--- config.mk ---
export PLATFORM = ihp-sg13g2
export DESIGN_NAME = mio_arbiter_flat
export DESIGN_NICKNAME = d
export VERILOG_FILES = /design/src/rtl/mio_arb_pkg.sv /design/src/rtl/mio_arbiter_if.sv /design/src/rtl/mio_arbiter_rr_pick2.sv /design/src/rtl/mio_arbiter.sv /design/src/flat_wrapper.sv
export SDC_FILE = /design/constraint.sdc
export NUM_CORES = 1
export LEC_CHECK = 0
export ABC_CLOCK_PERIOD_IN_PS = 5000
export BUFFER_PORTS_ARGS = -buffer_cell sg13g2_buf_2
export CORE_ASPECT_RATIO = 0.7
export CORE_MARGIN = 24
export CORE_UTILIZATION = 40
export DETAILED_ROUTE_END_ITERATION = 6
export PLACE_DENSITY = 0.67
export SYNTH_ARGS = -nofsm -noshare
export SYNTH_HDL_FRONTEND = slang
export SYNTH_SLANG_ARGS = --single-unit
--- constraint.sdc ---
create_clock -name clk -period 5 [get_ports clk]
set_input_delay 1.25 -clock clk [delete_from_list [all_inputs] [get_ports clk]]
set_output_delay 1.25 -clock clk [all_outputs]
set_load 0.01 [all_outputs]
--- src/rtl/mio_arb_pkg.sv ---
// Shared types and constants for the two-master memory arbiter.
`timescale 1ns/1ps
package mio_arb_pkg;
    typedef enum logic [1:0] {
        S_IDLE   = 2'd0,
        S_ACCESS = 2'd1,
        S_DONE   = 2'd2
    } arb_state_t;

    localparam int M_CPU       = 0;
    localparam int M_DMA       = 1;
    localparam int MEM_LAT_DEF = 2;
endpackage

--- src/rtl/mio_arbiter_if.sv ---
// Bundle of CPU, DMA and memory-side signals around the arbiter.
`timescale 1ns/1ps
interface mio_arbiter_if #(parameter int AW = 32);
    logic          cpu_req;
    logic          cpu_we;
    logic [AW-1:0] cpu_addr;
    logic [AW-1:0] cpu_wdata;
    logic [AW-1:0] cpu_rdata;
    logic          cpu_ready;
    logic          dma_req;
    logic          dma_we;
    logic [AW-1:0] dma_addr;
    logic [AW-1:0] dma_wdata;
    logic [AW-1:0] dma_rdata;
    logic          dma_ready;
    logic          mem_en;
    logic          mem_we;
    logic [AW-1:0] mem_addr;
    logic [AW-1:0] mem_wdata;
    logic [AW-1:0] mem_rdata;
    logic [1:0]    grant;

    // Arbiter side.
    modport slave (
        input  cpu_req, cpu_we, cpu_addr, cpu_wdata,
        input  dma_req, dma_we, dma_addr, dma_wdata, mem_rdata,
        output cpu_rdata, cpu_ready, dma_rdata, dma_ready,
        output mem_en, mem_we, mem_addr, mem_wdata, grant
    );

    // Requesters plus memory model side.
    modport master (
        output cpu_req, cpu_we, cpu_addr, cpu_wdata,
        output dma_req, dma_we, dma_addr, dma_wdata, mem_rdata,
        input  cpu_rdata, cpu_ready, dma_rdata, dma_ready,
        input  mem_en, mem_we, mem_addr, mem_wdata, grant
    );
endinterface

--- src/rtl/mio_arbiter_rr_pick2.sv ---
// Combinational two-way round-robin picker: on a tie the master not granted last wins.
`timescale 1ns/1ps
module rr_pick2
    import mio_arb_pkg::*;
(
    input  logic [1:0] i_req,
    input  logic       i_last,
    output logic [1:0] o_grant
);
    always_comb begin
        o_grant = i_req;
        if (i_req == 2'b11) begin
            o_grant = 2'b00;
            if (i_last == 1'(M_DMA)) o_grant[M_CPU] = 1'b1;
            else                     o_grant[M_DMA] = 1'b1;
        end
    end
endmodule

--- src/rtl/mio_arbiter.sv ---
// Two-master (CPU/DMA) arbiter for a single fixed-latency memory port.
`timescale 1ns/1ps
module mio_arbiter
    import mio_arb_pkg::*;
#(
    parameter int MEM_LAT = MEM_LAT_DEF,
    parameter int AW      = 32
) (
    input  logic          clk,
    input  logic          reset,
    mio_arbiter_if.slave  bus
);
    localparam logic [2:0] LAST_CNT = 3'(MEM_LAT - 1);

    arb_state_t    r_state;
    arb_state_t    w_state_next;
    logic [2:0]    r_cnt;
    logic          r_last;
    logic [1:0]    r_grant;
    logic          r_we;
    logic [AW-1:0] r_addr;
    logic [AW-1:0] r_wdata;
    logic [AW-1:0] r_cpu_rdata;
    logic [AW-1:0] r_dma_rdata;
    logic [1:0]    w_pick;
    logic          w_last_cycle;

    rr_pick2 u_pick (
        .i_req   ({bus.dma_req, bus.cpu_req}),
        .i_last  (r_last),
        .o_grant (w_pick)
    );

    assign w_last_cycle = (r_state == S_ACCESS) && (r_cnt == LAST_CNT);

    always_ff @(posedge clk or posedge reset) begin
        if (reset) r_state <= S_IDLE;
        else       r_state <= w_state_next;
    end

    always_comb begin
        w_state_next  = r_state;
        bus.mem_en    = 1'b0;
        bus.mem_we    = 1'b0;
        bus.mem_addr  = '0;
        bus.mem_wdata = '0;
        bus.cpu_ready = 1'b0;
        bus.dma_ready = 1'b0;
        bus.grant     = r_grant;
        bus.cpu_rdata = r_cpu_rdata;
        bus.dma_rdata = r_dma_rdata;
        case (r_state)
            S_IDLE: begin
                if (|w_pick) w_state_next = S_ACCESS;
            end
            S_ACCESS: begin
                bus.mem_en    = 1'b1;
                bus.mem_we    = r_we;
                bus.mem_addr  = r_addr;
                bus.mem_wdata = r_wdata;
                if (w_last_cycle) w_state_next = S_DONE;
            end
            S_DONE: begin
                bus.cpu_ready = r_grant[M_CPU];
                bus.dma_ready = r_grant[M_DMA];
                w_state_next  = S_IDLE;
            end
            default: w_state_next = S_IDLE;
        endcase
    end

    // Request fields are latched once in IDLE so the memory side sees stable values.
    always_ff @(posedge clk or posedge reset) begin
        if (reset) begin
            r_cnt       <= '0;
            r_last      <= 1'(M_DMA);
            r_grant     <= 2'b00;
            r_we        <= 1'b0;
            r_addr      <= '0;
            r_wdata     <= '0;
            r_cpu_rdata <= '0;
            r_dma_rdata <= '0;
        end else begin
            case (r_state)
                S_IDLE: begin
                    if (|w_pick) begin
                        r_grant <= w_pick;
                        r_cnt   <= '0;
                        r_we    <= w_pick[M_CPU] ? bus.cpu_we    : bus.dma_we;
                        r_addr  <= w_pick[M_CPU] ? bus.cpu_addr  : bus.dma_addr;
                        r_wdata <= w_pick[M_CPU] ? bus.cpu_wdata : bus.dma_wdata;
                    end
                end
                S_ACCESS: begin
                    if (w_last_cycle) begin
                        r_last <= r_grant[M_DMA];
                        if (!r_we) begin
                            if (r_grant[M_CPU]) r_cpu_rdata <= bus.mem_rdata;
                            else                r_dma_rdata <= bus.mem_rdata;
                        end
                    end else begin
                        r_cnt <= r_cnt + 3'd1;
                    end
                end
                S_DONE:  r_grant <= 2'b00;
                default: r_grant <= 2'b00;
            endcase
        end
    end
endmodule
--- src/flat_wrapper.sv ---
// flat-port wrapper written by rule: the top's interface ports become plain ports
module mio_arbiter_flat import mio_arb_pkg::*;
#(
    parameter int MEM_LAT = MEM_LAT_DEF,
    parameter int AW      = 32
)
  (clk, reset, bus_cpu_req, bus_cpu_we, bus_cpu_addr, bus_cpu_wdata, bus_dma_req, bus_dma_we, bus_dma_addr, bus_dma_wdata, bus_mem_rdata, bus_cpu_rdata, bus_cpu_ready, bus_dma_rdata, bus_dma_ready, bus_mem_en, bus_mem_we, bus_mem_addr, bus_mem_wdata, bus_grant);
  mio_arbiter_if #(.AW(AW)) bus_i ();
  input  logic clk;
  input  logic reset;
  input wire logic [$bits(bus_i.cpu_req)-1:0] bus_cpu_req;
  input wire logic [$bits(bus_i.cpu_we)-1:0] bus_cpu_we;
  input wire logic [$bits(bus_i.cpu_addr)-1:0] bus_cpu_addr;
  input wire logic [$bits(bus_i.cpu_wdata)-1:0] bus_cpu_wdata;
  input wire logic [$bits(bus_i.dma_req)-1:0] bus_dma_req;
  input wire logic [$bits(bus_i.dma_we)-1:0] bus_dma_we;
  input wire logic [$bits(bus_i.dma_addr)-1:0] bus_dma_addr;
  input wire logic [$bits(bus_i.dma_wdata)-1:0] bus_dma_wdata;
  input wire logic [$bits(bus_i.mem_rdata)-1:0] bus_mem_rdata;
  output wire logic [$bits(bus_i.cpu_rdata)-1:0] bus_cpu_rdata;
  output wire logic [$bits(bus_i.cpu_ready)-1:0] bus_cpu_ready;
  output wire logic [$bits(bus_i.dma_rdata)-1:0] bus_dma_rdata;
  output wire logic [$bits(bus_i.dma_ready)-1:0] bus_dma_ready;
  output wire logic [$bits(bus_i.mem_en)-1:0] bus_mem_en;
  output wire logic [$bits(bus_i.mem_we)-1:0] bus_mem_we;
  output wire logic [$bits(bus_i.mem_addr)-1:0] bus_mem_addr;
  output wire logic [$bits(bus_i.mem_wdata)-1:0] bus_mem_wdata;
  output wire logic [$bits(bus_i.grant)-1:0] bus_grant;
  assign bus_i.cpu_req = bus_cpu_req;
  assign bus_i.cpu_we = bus_cpu_we;
  assign bus_i.cpu_addr = bus_cpu_addr;
  assign bus_i.cpu_wdata = bus_cpu_wdata;
  assign bus_i.dma_req = bus_dma_req;
  assign bus_i.dma_we = bus_dma_we;
  assign bus_i.dma_addr = bus_dma_addr;
  assign bus_i.dma_wdata = bus_dma_wdata;
  assign bus_i.mem_rdata = bus_mem_rdata;
  assign bus_cpu_rdata = bus_i.cpu_rdata;
  assign bus_cpu_ready = bus_i.cpu_ready;
  assign bus_dma_rdata = bus_i.dma_rdata;
  assign bus_dma_ready = bus_i.dma_ready;
  assign bus_mem_en = bus_i.mem_en;
  assign bus_mem_we = bus_i.mem_we;
  assign bus_mem_addr = bus_i.mem_addr;
  assign bus_mem_wdata = bus_i.mem_wdata;
  assign bus_grant = bus_i.grant;
  mio_arbiter #(.MEM_LAT(MEM_LAT), .AW(AW)) u_core (.clk(clk), .reset(reset), .bus(bus_i));
endmodule
## Word-level counts from Yosys, hierarchy flattened

Cells that the tools add are included.

- Word-level logic and storage cells: 51
- Input bits: 166
- RAM bits: 0
- Memory bits (read-only): 0
- Bits in latches: 0
- Memories: 0
- Bits in registers: 137

- Bitwise gates (word level): 3
- Reduce and logical (&&, ||, !) cells: 11
- Multiply operators: 0
- Add/subtract/negate cells: 1
- Mux-type cells: 20
- Div/mod/pow operators: 0
- Shift-type cells: 0
- Equality and inequality tests: 7
- Order comparisons: 0

Operator list:

| cell | number |
|---|---|
| 32-bit two-way mux | 4 |
| 2-bit two-way mux | 4 |
| 2-bit one-hot mux with 2 select lines | 2 |
| 2-bit AND reduction | 4 |
| 4-bit AND reduction | 2 |
| 1-bit two-way mux | 7 |
| 3-bit two-way mux | 2 |
| 3-bit one-hot mux with 2 select lines | 1 |
| 2-bit equality test, second input constant | 2 |
| 2-bit by 1-bit != test with 1-bit output, second input constant | 2 |
| 3-bit by 1-bit adder with 3-bit output, second input constant | 1 |
| 3-bit by 1-bit equality test with 1-bit output, second input constant | 1 |
| 1-bit NOT | 3 |
| 3-bit AND reduction | 1 |
| 2-bit by 1-bit equality test with 1-bit output, second input constant | 1 |
| 2-bit logical NOT | 1 |
| 2-bit != test, second input constant | 1 |
| 2-bit nonzero test | 1 |
| 2-bit OR reduction | 1 |
| 1-bit logical AND | 1 |

## Longest topological paths before layout

Gate-level depths: netlist (run 1).

- Depth after elaboration: 5
- Depth in mapped cells: 8

## Cells and area by module

Synthesis (run 1) repeated with hierarchy kept, for this count alone.

- Cell total of the unflattened synthesis: 474
- Area total of the unflattened synthesis: 11590.3 um^2

By module, submodules not included:

| module | cells each | times used | area each (um^2) |
|---|---|---|---|
| mio_arbiter | 470 | 1 | 11557.7 |
| rr_pick2 | 4 | 1 | 32.7 |

## Worst setup path after synthesis (run 1)

Ideal clock, no wire load.

- Path type: register to output
- Start point: register u_core.r_state[0]
- End point: output port bus_mem_addr[23]
- Arrival: 0.771 ns
- Path buffers: 4
- Stages on the path, launching flop included: 7
- Required time: 3.750 ns
- Slack: 2.979 ns
- Cell sequence: dfrbpq_1 -> buf_8 -> nor2b_2 -> buf_4 -> buf_2 -> buf_2 -> and2_1

- Word-level cells in the longest chain between the ends: 2

Ends and longest elaborated chain:

| what | line | text |
|---|---|---|
| from (decl) | mio_arbiter.sv:15 | `arb_state_t r_state;` |
| from (signal assigned) | mio_arbiter.sv:38 | `else r_state <= w_state_next;` |
| 2-bit by 1-bit equality test with 1-bit output | mio_arbiter.sv:52 | `case (r_state)` |
| 32-bit two-way mux | mio_arbiter.sv:52 |  |
| to (decl) | flat_wrapper.sv:26 | `output wire logic [$bits(bus_i.mem_addr)-1:0] bus_mem_addr;` |

Every way passes these cells.

## Final worst setup path (run 1)

- Start point: register u_core.r_state[0]
- End point: output port bus_mem_wdata[28]

- Word-level cells in the longest chain between the ends: 2

Ends and longest elaborated chain:

| what | line | text |
|---|---|---|
| 2-bit by 1-bit equality test with 1-bit output | mio_arbiter.sv:52 |  |
| 32-bit two-way mux | mio_arbiter.sv:52 |  |
| to (decl) | flat_wrapper.sv:27 | `output wire logic [$bits(bus_i.mem_wdata)-1:0] bus_mem_wdata;` |

Every way passes these cells.

==> impl_metrics.env, run 1 <==
export IMPL_synthCells=713
export IMPL_cts_hold_buf=0
export IMPL_die_h_um=198
export IMPL_fin_worst_skew_ns=0.00673
export IMPL_finalCritPeriodShare_pct=58.0
export IMPL_max_slew_margin_pct=81.4
export IMPL_startpoint_type="flip-flop"
export IMPL_grt_total_usage_pct=8.97
export IMPL_critical_path_class="reg -> out"
export IMPL_start_util_pct=40.7
export IMPL_syn_nets=879
export IMPL_diodes=0
export IMPL_ctsResizeCount=0
export IMPL_synth_top_cell_area_share_pct=52.3
export IMPL_cts_sinks=137
export IMPL_first_iter_violations=555
export IMPL_synthFlopType="dfrbpq_1"
export IMPL_reg2reg_to="u_core.bus.cpu_rdata[26]"
export IMPL_drc=0
export IMPL_power_leakage_uw=1.03
export IMPL_synth_common_cells="dfrbpq_1 (137), and2_1 (134), o21ai_1 (73), inv_1 (72), a22oi_1 (67)"
export IMPL_failed_checks="fanout limit"
export IMPL_r2r_slack_ns=2.90
export IMPL_grt_pass1_vias=7319
export IMPL_timing_rr_start="u_core.r_state[0]"
export IMPL_cp_required_ns=3.75
export IMPL_status="finished with violations"
export IMPL_tns_ns=0
export IMPL_synth_most_common_cell="dfrbpq_1"
export IMPL_setup_worst_path_end_class="output pin"
export IMPL_cap_violations=0
export IMPL_slew_viol_final=0
export IMPL_clock_latency_ns=0.37
export IMPL_wl_per_cell_um=32.1
export IMPL_grt_pass1_wl_um=52800
export IMPL_synth_area_leader_cell="dfrbpq_1"
export IMPL_postCtsSetupRepairBufs=0
export IMPL_fin_util_pct=54.5
export IMPL_ys_seq_elements=137
export IMPL_htreeDepth=5
export IMPL_grt_antenna_before_repair=0
export IMPL_hp_class="reg -> reg"
export IMPL_clk_path_buf_depth=3
export IMPL_wl_um=35800
export IMPL_finalSetupViolCount=0
export IMPL_core_area_um2=31600
export IMPL_postSynthAreaPerCell_um2=18.0
export IMPL_nets=1276
export IMPL_drive_gt1_share_pct=31.3
export IMPL_critPathMaxFanout=8
export IMPL_powerDensity_nw_per_um2=312
export IMPL_drv_fanout=1
export IMPL_nFillCells=1751
export IMPL_gp_congestion=0.592
export IMPL_tapCellCount=0
export IMPL_dieArea_um2=51900
export IMPL_cts_buffers=49
export IMPL_cp_endpoint="bus_mem_wdata[28]"
export IMPL_dr_pass1_iters=5
export IMPL_synth_seq_area_share_pct=52.3
export IMPL_critPathLaunch="u_core.r_state[0]"
export IMPL_fp_row_count=39
export IMPL_cts_root_buf="buf_8"
export IMPL_yosys_warnings=1
export IMPL_worst_pin_slew_ns=0.466
export IMPL_area_growth_syn_to_layout_pct=34.0
export IMPL_cp_arrival_ns=1.65
export IMPL_peakVddDrop_mv=2.94
export IMPL_grt_max_degree=17
export IMPL_final_hold_violation_count=0
export IMPL_dp_hpwl_um=29500
export IMPL_synth_area_um2=12800
export IMPL_overflow=0
export IMPL_ys_types=23
export IMPL_die_w_um=262
export IMPL_clkTransAtPathRegs_ns=0.02
export IMPL_synth_area_leaders="dfrbpq_1 (52%), and2_1 (9.5%), mux2_1 (9.2%), a221oi_1 (7.4%), a22oi_1 (5.7%)"
export IMPL_min_period_ns=2.90
export IMPL_reg2reg_depth=7
export IMPL_ant_nets=0
export IMPL_tritoncts="built"
export IMPL_dr_total_vias=6710
export IMPL_fmax_mhz=345
export IMPL_grt_setup_unrepaired="no"
export IMPL_vias_per_cell=6.01
export IMPL_boundaryPins=300
export IMPL_io_buffers=299
==> state kept, by name, indices dropped and copies added, names as in the netlist <==
name,flops
u_core.bus.dma_rdata,32
u_core.r_cnt,3
u_core.r_state,2
u_core.r_addr,32
u_core.bus.cpu_rdata,32
u_core.r_wdata,32
u_core.bus.grant,2
u_core.r_last,1
u_core.r_we,1
==> cell type report <==
cell class / count / area, um^2 / area share, %
clock buffers: 49 / 1500 / 8.74
clock inverters: 9 / 49.0 / 0.285
inverters: 73 / 399 / 2.32
multi-input cells: 425 / 4920 / 28.6
flip-flops and latches: 137 / 6710 / 39.0
repair buffers: 424 / 3620 / 21.0
==> cells in the final DEF (no fill, tap or decap) <==
master	instances
nand3_1	2
nor2b_1	6
mux2_1	65
buf_8	33
o21ai_1	73
dfrbpq_1	137
nor3_1	1
nor2b_2	1
a21oi_1	2
a21o_1	1
or2_1	1
and2_1	134
nor2_1	2
nand2b_1	1
a221oi_1	65
nand2_1	2
nand4_1	2
inv_2	1
inv_1	81
a22oi_1	67
buf_16	16
buf_1	125
buf_2	299
==> metrics by stage <==
step | worst slack, ns | instance area [um^2] | total power, uW | cells | hold WS [ns]
final | 2.10 | 17200 | 5380 | 1117 | 0.295
after global routing | 1.92 | 17200 | 5650 | 1117 | 0.312
after CTS | 2.06 | 17200 | 5410 | 1117 | 0.295
after detailed placement | 2.20 | 15700 | 4050 | 1059 | 0.286
after global placement | 2.25 | 15700 | 4030 | 1059 | 0.289
after floorplan | 1.20 | 12800 | 3340 | 713 | 0.273
==> worst min path at each step <==
stage / from / endpoint / cells after the start
2_1_floorplan: u_core.r_addr[0] / u_core.r_addr[0] / 2
3_3_place_gp: u_core.r_addr[13] / u_core.r_addr[13] / 2
3_5_place_dp: u_core.r_wdata[12] / u_core.r_wdata[12] / 2
4_1_cts: u_core.r_wdata[12] / u_core.r_wdata[12] / 2
5_1_grt: u_core.r_wdata[16] / u_core.r_wdata[16] / 2
6_report: u_core.r_addr[28] / u_core.r_addr[28] / 2
==> logic make-up after synthesis <==
group,Yosys count,share of synthesized area [%]
and+or+nand+nor,152,10.7
AOI/OAI and AO/OA,208,18.4
muxes,65,9.19
buffers and inverters,151,9.37
DFF,137,52.3
==> power breakdown <==
group	internal [uW]	switching, uW
logic	790	822
registers	2220	194
clock network	952	399
==> worst max-delay path, cell delays in order, from the launching register on <==
cell	delay, ns
dfrbpq_1	0.23
nor2b_2	0.26
buf_1	0.23
buf_1	0.19
buf_1	0.17
and2_1	0.12
buf_2	0.08
==> metal layers <==
| metal | wire length, um | global-route usage [%] | part of all wire [%] |
|---|---|---|---|
| Metal2 | 19200 | 21.9 | 54 |
| Metal5 | 0 | 0 | 0 |
| Metal3 | 15900 | 14.6 | 44 |
| Metal4 | 766 | 0.202 | 2.1 |
Note: power is estimated with default switching activity, not from simulation.
==> run 2: changes to the inputs <==
--- a/config.mk
+++ b/config.mk
@@ -5,7 +5,7 @@
 export SDC_FILE = /design/constraint.sdc
 export NUM_CORES = 1
 export LEC_CHECK = 0
-export ABC_CLOCK_PERIOD_IN_PS = 5000
+export ABC_CLOCK_PERIOD_IN_PS = 3030
 export BUFFER_PORTS_ARGS = -buffer_cell sg13g2_buf_2
 export CORE_ASPECT_RATIO = 0.7
 export CORE_MARGIN = 24
==> constraint.sdc (replaced) <==
create_clock -name clk -period 3.03 [get_ports clk]
set_input_delay 0.7575 -clock clk [delete_from_list [all_inputs] [get_ports clk]]
set_output_delay 0.7575 -clock clk [all_outputs]
set_load 0.01 [all_outputs]
==> run 2 against run 1 <==
Effect of this change: the run still ends with fanout limit unresolved; flip-flop and latch count is the same; sequential share of layout area about the same; total power is 65% higher; design area hardly changed; highest routed layer unchanged; clock skew up 0.0022 ns; core utilization hardly changed; global-route usage up 0.076 points; sequential power increased by 65%; clock power increased by 66%.
==> impl_metrics.env, run 2 (synthesized netlist as in run 1, its figures left out) <==
export IMPL_htreeDepth=5
export IMPL_worst_pin_slew_ns=0.762
export IMPL_core_area_um2=31600
export IMPL_grt_antenna_before_repair=0
export IMPL_tns_ns=0
export IMPL_clk_path_buf_depth=3
export IMPL_first_iter_violations=378
export IMPL_critical_path_class="reg -> out"
export IMPL_powerDensity_nw_per_um2=516
export IMPL_die_w_um=262
export IMPL_drv_fanout=1
export IMPL_nFillCells=1768
export IMPL_status="finished with violations"
export IMPL_dpl_cell_area_um2=15700
export IMPL_cts_sinks=137
export IMPL_die_h_um=198
export IMPL_cts_buffers=49
export IMPL_fin_worst_skew_ns=0.00891
export IMPL_drc=0
export IMPL_io_buffers=299
export IMPL_design_area_um2=17200
export IMPL_max_slew_margin_pct=69.6
export IMPL_dieArea_um2=51900
export IMPL_tritoncts="built"
export IMPL_dp_cells=1059
export IMPL_slowest_stage="nor2b_2"
export IMPL_power_leakage_uw=1.02
export IMPL_grt_pass1_wl_um=53600
export IMPL_dp_hpwl_um=29500
export IMPL_start_util_pct=40.7
export IMPL_tapCellCount=0
export IMPL_area_growth_syn_to_layout_pct=34.1
export IMPL_fin_util_pct=54.5
export IMPL_setup_ws_ns=0.694
export IMPL_clock_latency_ns=0.36
export IMPL_overflow=0
export IMPL_path_cells="nor2b_2 -> buf_1 -> buf_1 -> buf_1 -> and2_1 -> buf_2"
export IMPL_final_common_cell="buf_2"
export IMPL_grt_max_degree=17
export IMPL_final_hold_violation_count=0
export IMPL_cp_arrival_ns=1.58
export IMPL_pre_cts_slack_ns=0.817
export IMPL_critPathMaxFanout=8
export IMPL_wl_um=36200
export IMPL_p_int_uw=6540
export IMPL_grt_total_usage_pct=9.04
export IMPL_cts_root_buf="buf_8"
export IMPL_clock_power_share_pct=25.2
export IMPL_grt_pass1_vias=7244
export IMPL_fp_row_count=39
export IMPL_p_sw_uw=2340
export IMPL_vias_per_cell=5.90
export IMPL_clkTransAtPathRegs_ns=0.02
export IMPL_p_sw_share_pct=26.3
export IMPL_ant_nets=0
export IMPL_slew_viol_final=0
export IMPL_postCtsSetupRepairBufs=0
export IMPL_cts_hold_buf=0
export IMPL_final_cells=1117
export IMPL_nets=1276
export IMPL_wl_per_cell_um=32.4
export IMPL_ctsResizeCount=0
export IMPL_dr_pass1_iters=4
export IMPL_failed_checks="fanout limit"
export IMPL_peakVddDrop_mv=4.40
export IMPL_combPwrFrac_pct=30.1
export IMPL_setup_worst_path_end_class="output pin"
export IMPL_diodes=0
export IMPL_path_delay_family="buffers and inverters"
export IMPL_cpMostUsedCell="buf_1"
export IMPL_drive_gt1_share_pct=31.7
export IMPL_startpoint_type="flip-flop"
export IMPL_min_period_ns=2.34
export IMPL_final_cell_mix="buf_2 (302), dfrbpq_1 (137), and2_1 (134), buf_1 (122), inv_1 (80)"
export IMPL_cp_required_ns=2.27
export IMPL_hp_class="reg -> reg"
export IMPL_finalCritPeriodShare_pct=77.1
export IMPL_seqPwrFrac_pct=44.7
export IMPL_dr_total_vias=6585
export IMPL_slowest_delay_ns=0.25
export IMPL_fmax_mhz=428
export IMPL_path_buf_inv=4
export IMPL_gp_congestion=0.588
export IMPL_grt_setup_unrepaired="no"
export IMPL_boundaryPins=300
export IMPL_finalSetupViolCount=0
export IMPL_cap_violations=0
run 2: changes by cell type in the layout (fill, tap and decap cells not counted):
cell / previous run / this run
buf_1: 125 / 122
buf_2: 299 / 302
inv_1: 81 / 80
inv_2: 1 / 2
run 2: stage by stage:
step,hold slack [ns],total power [uW]
5_1_grt,0.306,9340
6_report,0.293,8880
4_1_cts,0.294,8950
2_1_floorplan,0.273,5500
3_5_place_dp,0.289,6700
3_3_place_gp,0.285,6660
run 2: path summary, 6_finish.rpt:
check	from	cells past startpoint	endpoint	slack (ns)
worst max-delay path	u_core.r_state[0]	6	bus_mem_addr[15]	0.69
worst min-delay path	u_core.r_wdata[31]	2	u_core.r_wdata[31]	0.29
worst max register to register	u_core.r_state[0]	5	u_core.bus.dma_rdata[15]	1.05
worst min register to register	u_core.r_wdata[31]	2	u_core.r_wdata[31]	0.29
max in group asynchronous	reset	5	u_core.r_addr[21]	1.63
min in group asynchronous	reset	2	u_core.bus.dma_rdata[24]	0.67
run 2: per-layer routing:
layer   global-route usage, %  wire length [um]
Metal5                      0                 0
Metal4                      0               551
Metal2                   21.8             19100
Metal3                   15.1             16500
run 2: worst register-to-register path, stage delays in order (launching register included):
cell and delay, ns:
dfrbpq_1 0.24, nor2b_2 0.25, buf_1 0.22, nand4_1 0.67
buf_1 0.31, mux2_1 0.18
run 2: power by group through the flow:
| stage | clock network [uW] | logic (uW) | registers, uW |
|---|---|---|---|
| after floorplan | 0 | 1520 | 3990 |
| after global placement | 0 | 2680 | 3990 |
| after detailed placement | 0 | 2710 | 3990 |
| after CTS | 2250 | 2720 | 3980 |
| after global routing | 2350 | 2950 | 4050 |
| final | 2240 | 2680 | 3970 |
run 2: cell type report:
type,count,area [um^2],area share (%)
clock buffer,49,1500,8.74
inverter,73,401,2.33
clock inverter,9,49.0,0.285
sequential,137,6710,39.0
multi-input combinational,425,4920,28.6
timing repair buffer,424,3630,21.1
==> run 3: changes to the inputs <==
--- a/config.mk
+++ b/config.mk
@@ -5,13 +5,14 @@
 export SDC_FILE = /design/constraint.sdc
 export NUM_CORES = 1
 export LEC_CHECK = 0
-export ABC_CLOCK_PERIOD_IN_PS = 3030
+export ABC_AREA = 1
+export ABC_CLOCK_PERIOD_IN_PS = 2300
 export BUFFER_PORTS_ARGS = -buffer_cell sg13g2_buf_2
 export CORE_ASPECT_RATIO = 0.7
 export CORE_MARGIN = 24
 export CORE_UTILIZATION = 40
 export DETAILED_ROUTE_END_ITERATION = 6
-export PLACE_DENSITY = 0.67
+export PLACE_DENSITY = 0.68
 export SYNTH_ARGS = -nofsm -noshare
 export SYNTH_HDL_FRONTEND = slang
 export SYNTH_SLANG_ARGS = --single-unit
==> constraint.sdc (replaced) <==
create_clock -name clk -period 2.3 [get_ports clk]
set_input_delay 0.575 -clock clk [delete_from_list [all_inputs] [get_ports clk]]
set_output_delay 0.575 -clock clk [all_outputs]
set_load 0.01 [all_outputs]
==> run 3 against run 2 <==
Effect of this change: the flow still finishes with violations (fanout limit); register-to-register slack lost 0.30 ns; combinational power is 44% higher; global-route usage down 0.18 points; via count up 1.0%; count of clock-buffer cells in the layout stayed put; worst setup slack got worse by 0.40 ns; clock skew barely moved; first-iteration DRC count down 11%; synthesized area is 3.9% lower; flip-flop and latch count unchanged; final cell count rose by 5.7%; highest routed layer unchanged.
==> impl_metrics.env, run 3 <==
export IMPL_ys_seq_elements=137
export IMPL_setup_worst_path_end_class="output pin"
export IMPL_critical_path_class="reg -> out"
export IMPL_clock_latency_ns=0.37
export IMPL_globalRoutemetal3Util_pct=14.4
export IMPL_ctsResizeCount=0
export IMPL_dr_total_vias=6654
export IMPL_io_buffers=299
export IMPL_design_area_um2=16700
export IMPL_peakVddDrop_mv=6.34
export IMPL_core_area_um2=30100
export IMPL_hp_start="u_core.bus.dma_rdata[30]"
export IMPL_final_cell_mix="buf_2 (302), nand2_1 (140), dfrbpq_1 (137), buf_1 (119), o21ai_1 (70)"
export IMPL_cts_buffers=49
export IMPL_synth_area_leader_cell="dfrbpq_1"
export IMPL_synth_common_cells="nand2_1 (140), dfrbpq_1 (137), o21ai_1 (70)"
export IMPL_die_h_um=195
export IMPL_path_buf_inv=5
export IMPL_cp_arrival_ns=1.43
export IMPL_drc=0
export IMPL_dpl_cell_area_um2=15200
export IMPL_synth_area_um2=12300
export IMPL_area_growth_syn_to_layout_pct=35.6
export IMPL_postCtsSetupRepairBufs=0
export IMPL_worst_pin_slew_ns=0.711
export IMPL_min_period_ns=2.01
export IMPL_grt_pass1_wl_um=50800
export IMPL_postSynthAreaPerCell_um2=16.1
export IMPL_diodes=0
export IMPL_top_usage_layer="Metal2"
export IMPL_die_w_um=258
export IMPL_htreeDepth=5
export IMPL_use_metal4_pct=0
export IMPL_ys_types=19
export IMPL_grt_total_usage_pct=8.86
export IMPL_final_hold_violation_count=0
export IMPL_path_cells="inv_2 -> nand2_2 -> buf_1 -> buf_1 -> buf_1 -> nor2b_1 -> buf_2"
export IMPL_cts_hold_buf=0
export IMPL_synth_seq_area_share_pct=54.4
export IMPL_path_delay_family="buffers and inverters"
export IMPL_grt_pass1_vias=6966
export IMPL_first_iter_violations=335
export IMPL_cts_sinks=137
export IMPL_synth_most_common_cell="nand2_1"
export IMPL_nFillCells=1697
export IMPL_failed_checks="fanout limit"
export IMPL_drv_fanout=1
export IMPL_power_leakage_uw=0.953
export IMPL_clk_path_buf_depth=3
export IMPL_finalSetupViolCount=0
export IMPL_slew_viol_final=0
export IMPL_overflow=0
export IMPL_tritoncts="built"
export IMPL_slowest_stage="dfrbpq_1"
export IMPL_synthFlopType="dfrbpq_1"
export IMPL_dr_pass1_iters=5
export IMPL_synth_area_leaders="dfrbpq_1 (54%), nand2_1 (8.2%), nand4_1 (5.8%), o21ai_1 (5.1%), a21oi_1 (4.9%)"
export IMPL_tns_ns=0
export IMPL_nets=1340
export IMPL_fmax_mhz=498
export IMPL_grt_setup_unrepaired="no"
export IMPL_clkTransAtPathRegs_ns=0.02
export IMPL_dp_hpwl_um=28300
export IMPL_boundaryPins=300
export IMPL_status="finished with violations"
export IMPL_cap_violations=0
export IMPL_vias_per_cell=5.63
export IMPL_startpoint_type="flip-flop"
export IMPL_grt_max_degree=17
export IMPL_syn_nets=933
export IMPL_yosys_warnings=1
export IMPL_tapCellCount=0
export IMPL_metal2_usage_pct=21.7
export IMPL_cpMostUsedCell="buf_1"
export IMPL_slowest_delay_ns=0.21
export IMPL_wl_um=34500
export IMPL_synth_top_cell_area_share_pct=54.4
export IMPL_start_util_pct=41.0
export IMPL_dieArea_um2=50300
export IMPL_cts_root_buf="buf_8"
export IMPL_final_common_cell="buf_2"
export IMPL_timing_rr_start="u_core.r_we"
export IMPL_cp_required_ns=1.73
export IMPL_synthCells=767
export IMPL_drive_gt1_share_pct=30.5
export IMPL_fin_worst_skew_ns=0.00927
export IMPL_fp_row_count=38
export IMPL_grt_antenna_before_repair=0
export IMPL_hp_class="reg -> reg"
export IMPL_gp_congestion=0.577
export IMPL_wl_per_cell_um=29.2
export IMPL_powerDensity_nw_per_um2=714
export IMPL_finalCritPeriodShare_pct=87.3
export IMPL_ant_nets=0
export IMPL_critPathLaunch="u_core.r_state[1]"
export IMPL_critPathMaxFanout=8
export IMPL_max_slew_margin_pct=71.6
==> run 3: cell count changes after synthesis, sizes merged, moves of 11 or more <==
| cell | previous run | this run |
|---|---|---|
| a22oi | 67 | 0 |
| a21oi | 2 | 67 |
| nand4 | 2 | 66 |
| and2 | 134 | 0 |
| nor2b | 7 | 65 |
| nor2 | 2 | 69 |
| a221oi | 65 | 0 |
| inv | 73 | 10 |
| mux2 | 65 | 0 |
| buf | 78 | 67 |
| nand2b | 1 | 67 |
| nand2 | 2 | 141 |
==> run 3: kinds of logic after synthesis <==
group	synth area share [%]
DFF	54.4
and+or+nand+nor	28.6
buffers and inverters	6.94
AOI/OAI and AO/OA	10.1
==> run 3: through the flow <==
step | setup WS [ns] | power, uW | instances | hold slack [ns] | util [%]
detailed placement | 0.614 | 9050 | 1123 | 0.283 | 50.4
floorplan | 0.321 | 7320 | 767 | 0.279 | -
global route | 0.141 | 12600 | 1181 | 0.304 | 55.5
CTS | 0.263 | 12000 | 1181 | 0.292 | 55.5
global placement | 0.626 | 8970 | 1123 | 0.281 | 50.4
finish | 0.291 | 11900 | 1181 | 0.289 | 55.5
==> run 3: area by class of cell <==
cell class,instances,area (um^2),share of cell area [%]
multi-input combinational,553,4770,28.5
inverter,10,59.9,0.358
timing repair buffer,423,3630,21.7
clock buffer,49,1500,8.99
sequential,137,6710,40.1
clock inverter,9,49.0,0.293
==> run 3: layer usage <==
metal / vias up / routed length, um / part of all wire, %
Metal1: 3495 / - / -
Metal5: - / 0 / 0
Metal2: 3059 / 18400 / 53
Metal4: 0 / 720 / 2.1
Metal3: 100 / 15400 / 45
==> run 3: power by group <==
group | internal, uW | total (uW) | switching [uW]
clock network | 2070 | 2950 | 878
logic | 1640 | 3850 | 2220
registers | 4740 | 5140 | 399
==> run 3: path summary, 6_finish.rpt <==
check,slack [ns],to,cells after the start
worst min-delay path,0.29,u_core.bus.dma_rdata[30],2
max in group asynchronous,1.27,u_core.r_addr[15],5
worst min register to register,0.29,u_core.bus.dma_rdata[30],2
worst max-delay path,0.29,bus_mem_addr[23],7
min in group asynchronous,0.63,u_core.r_addr[3],3
worst max register to register,0.75,u_core.bus.dma_rdata[21],8
==> run 3: worst reg2reg max path: cells and delay by family (launching register included) <==
family        cells  stage delay [ns]
buf+inv           6             1.06
simple gates      2             0.20
flops             1             0.17
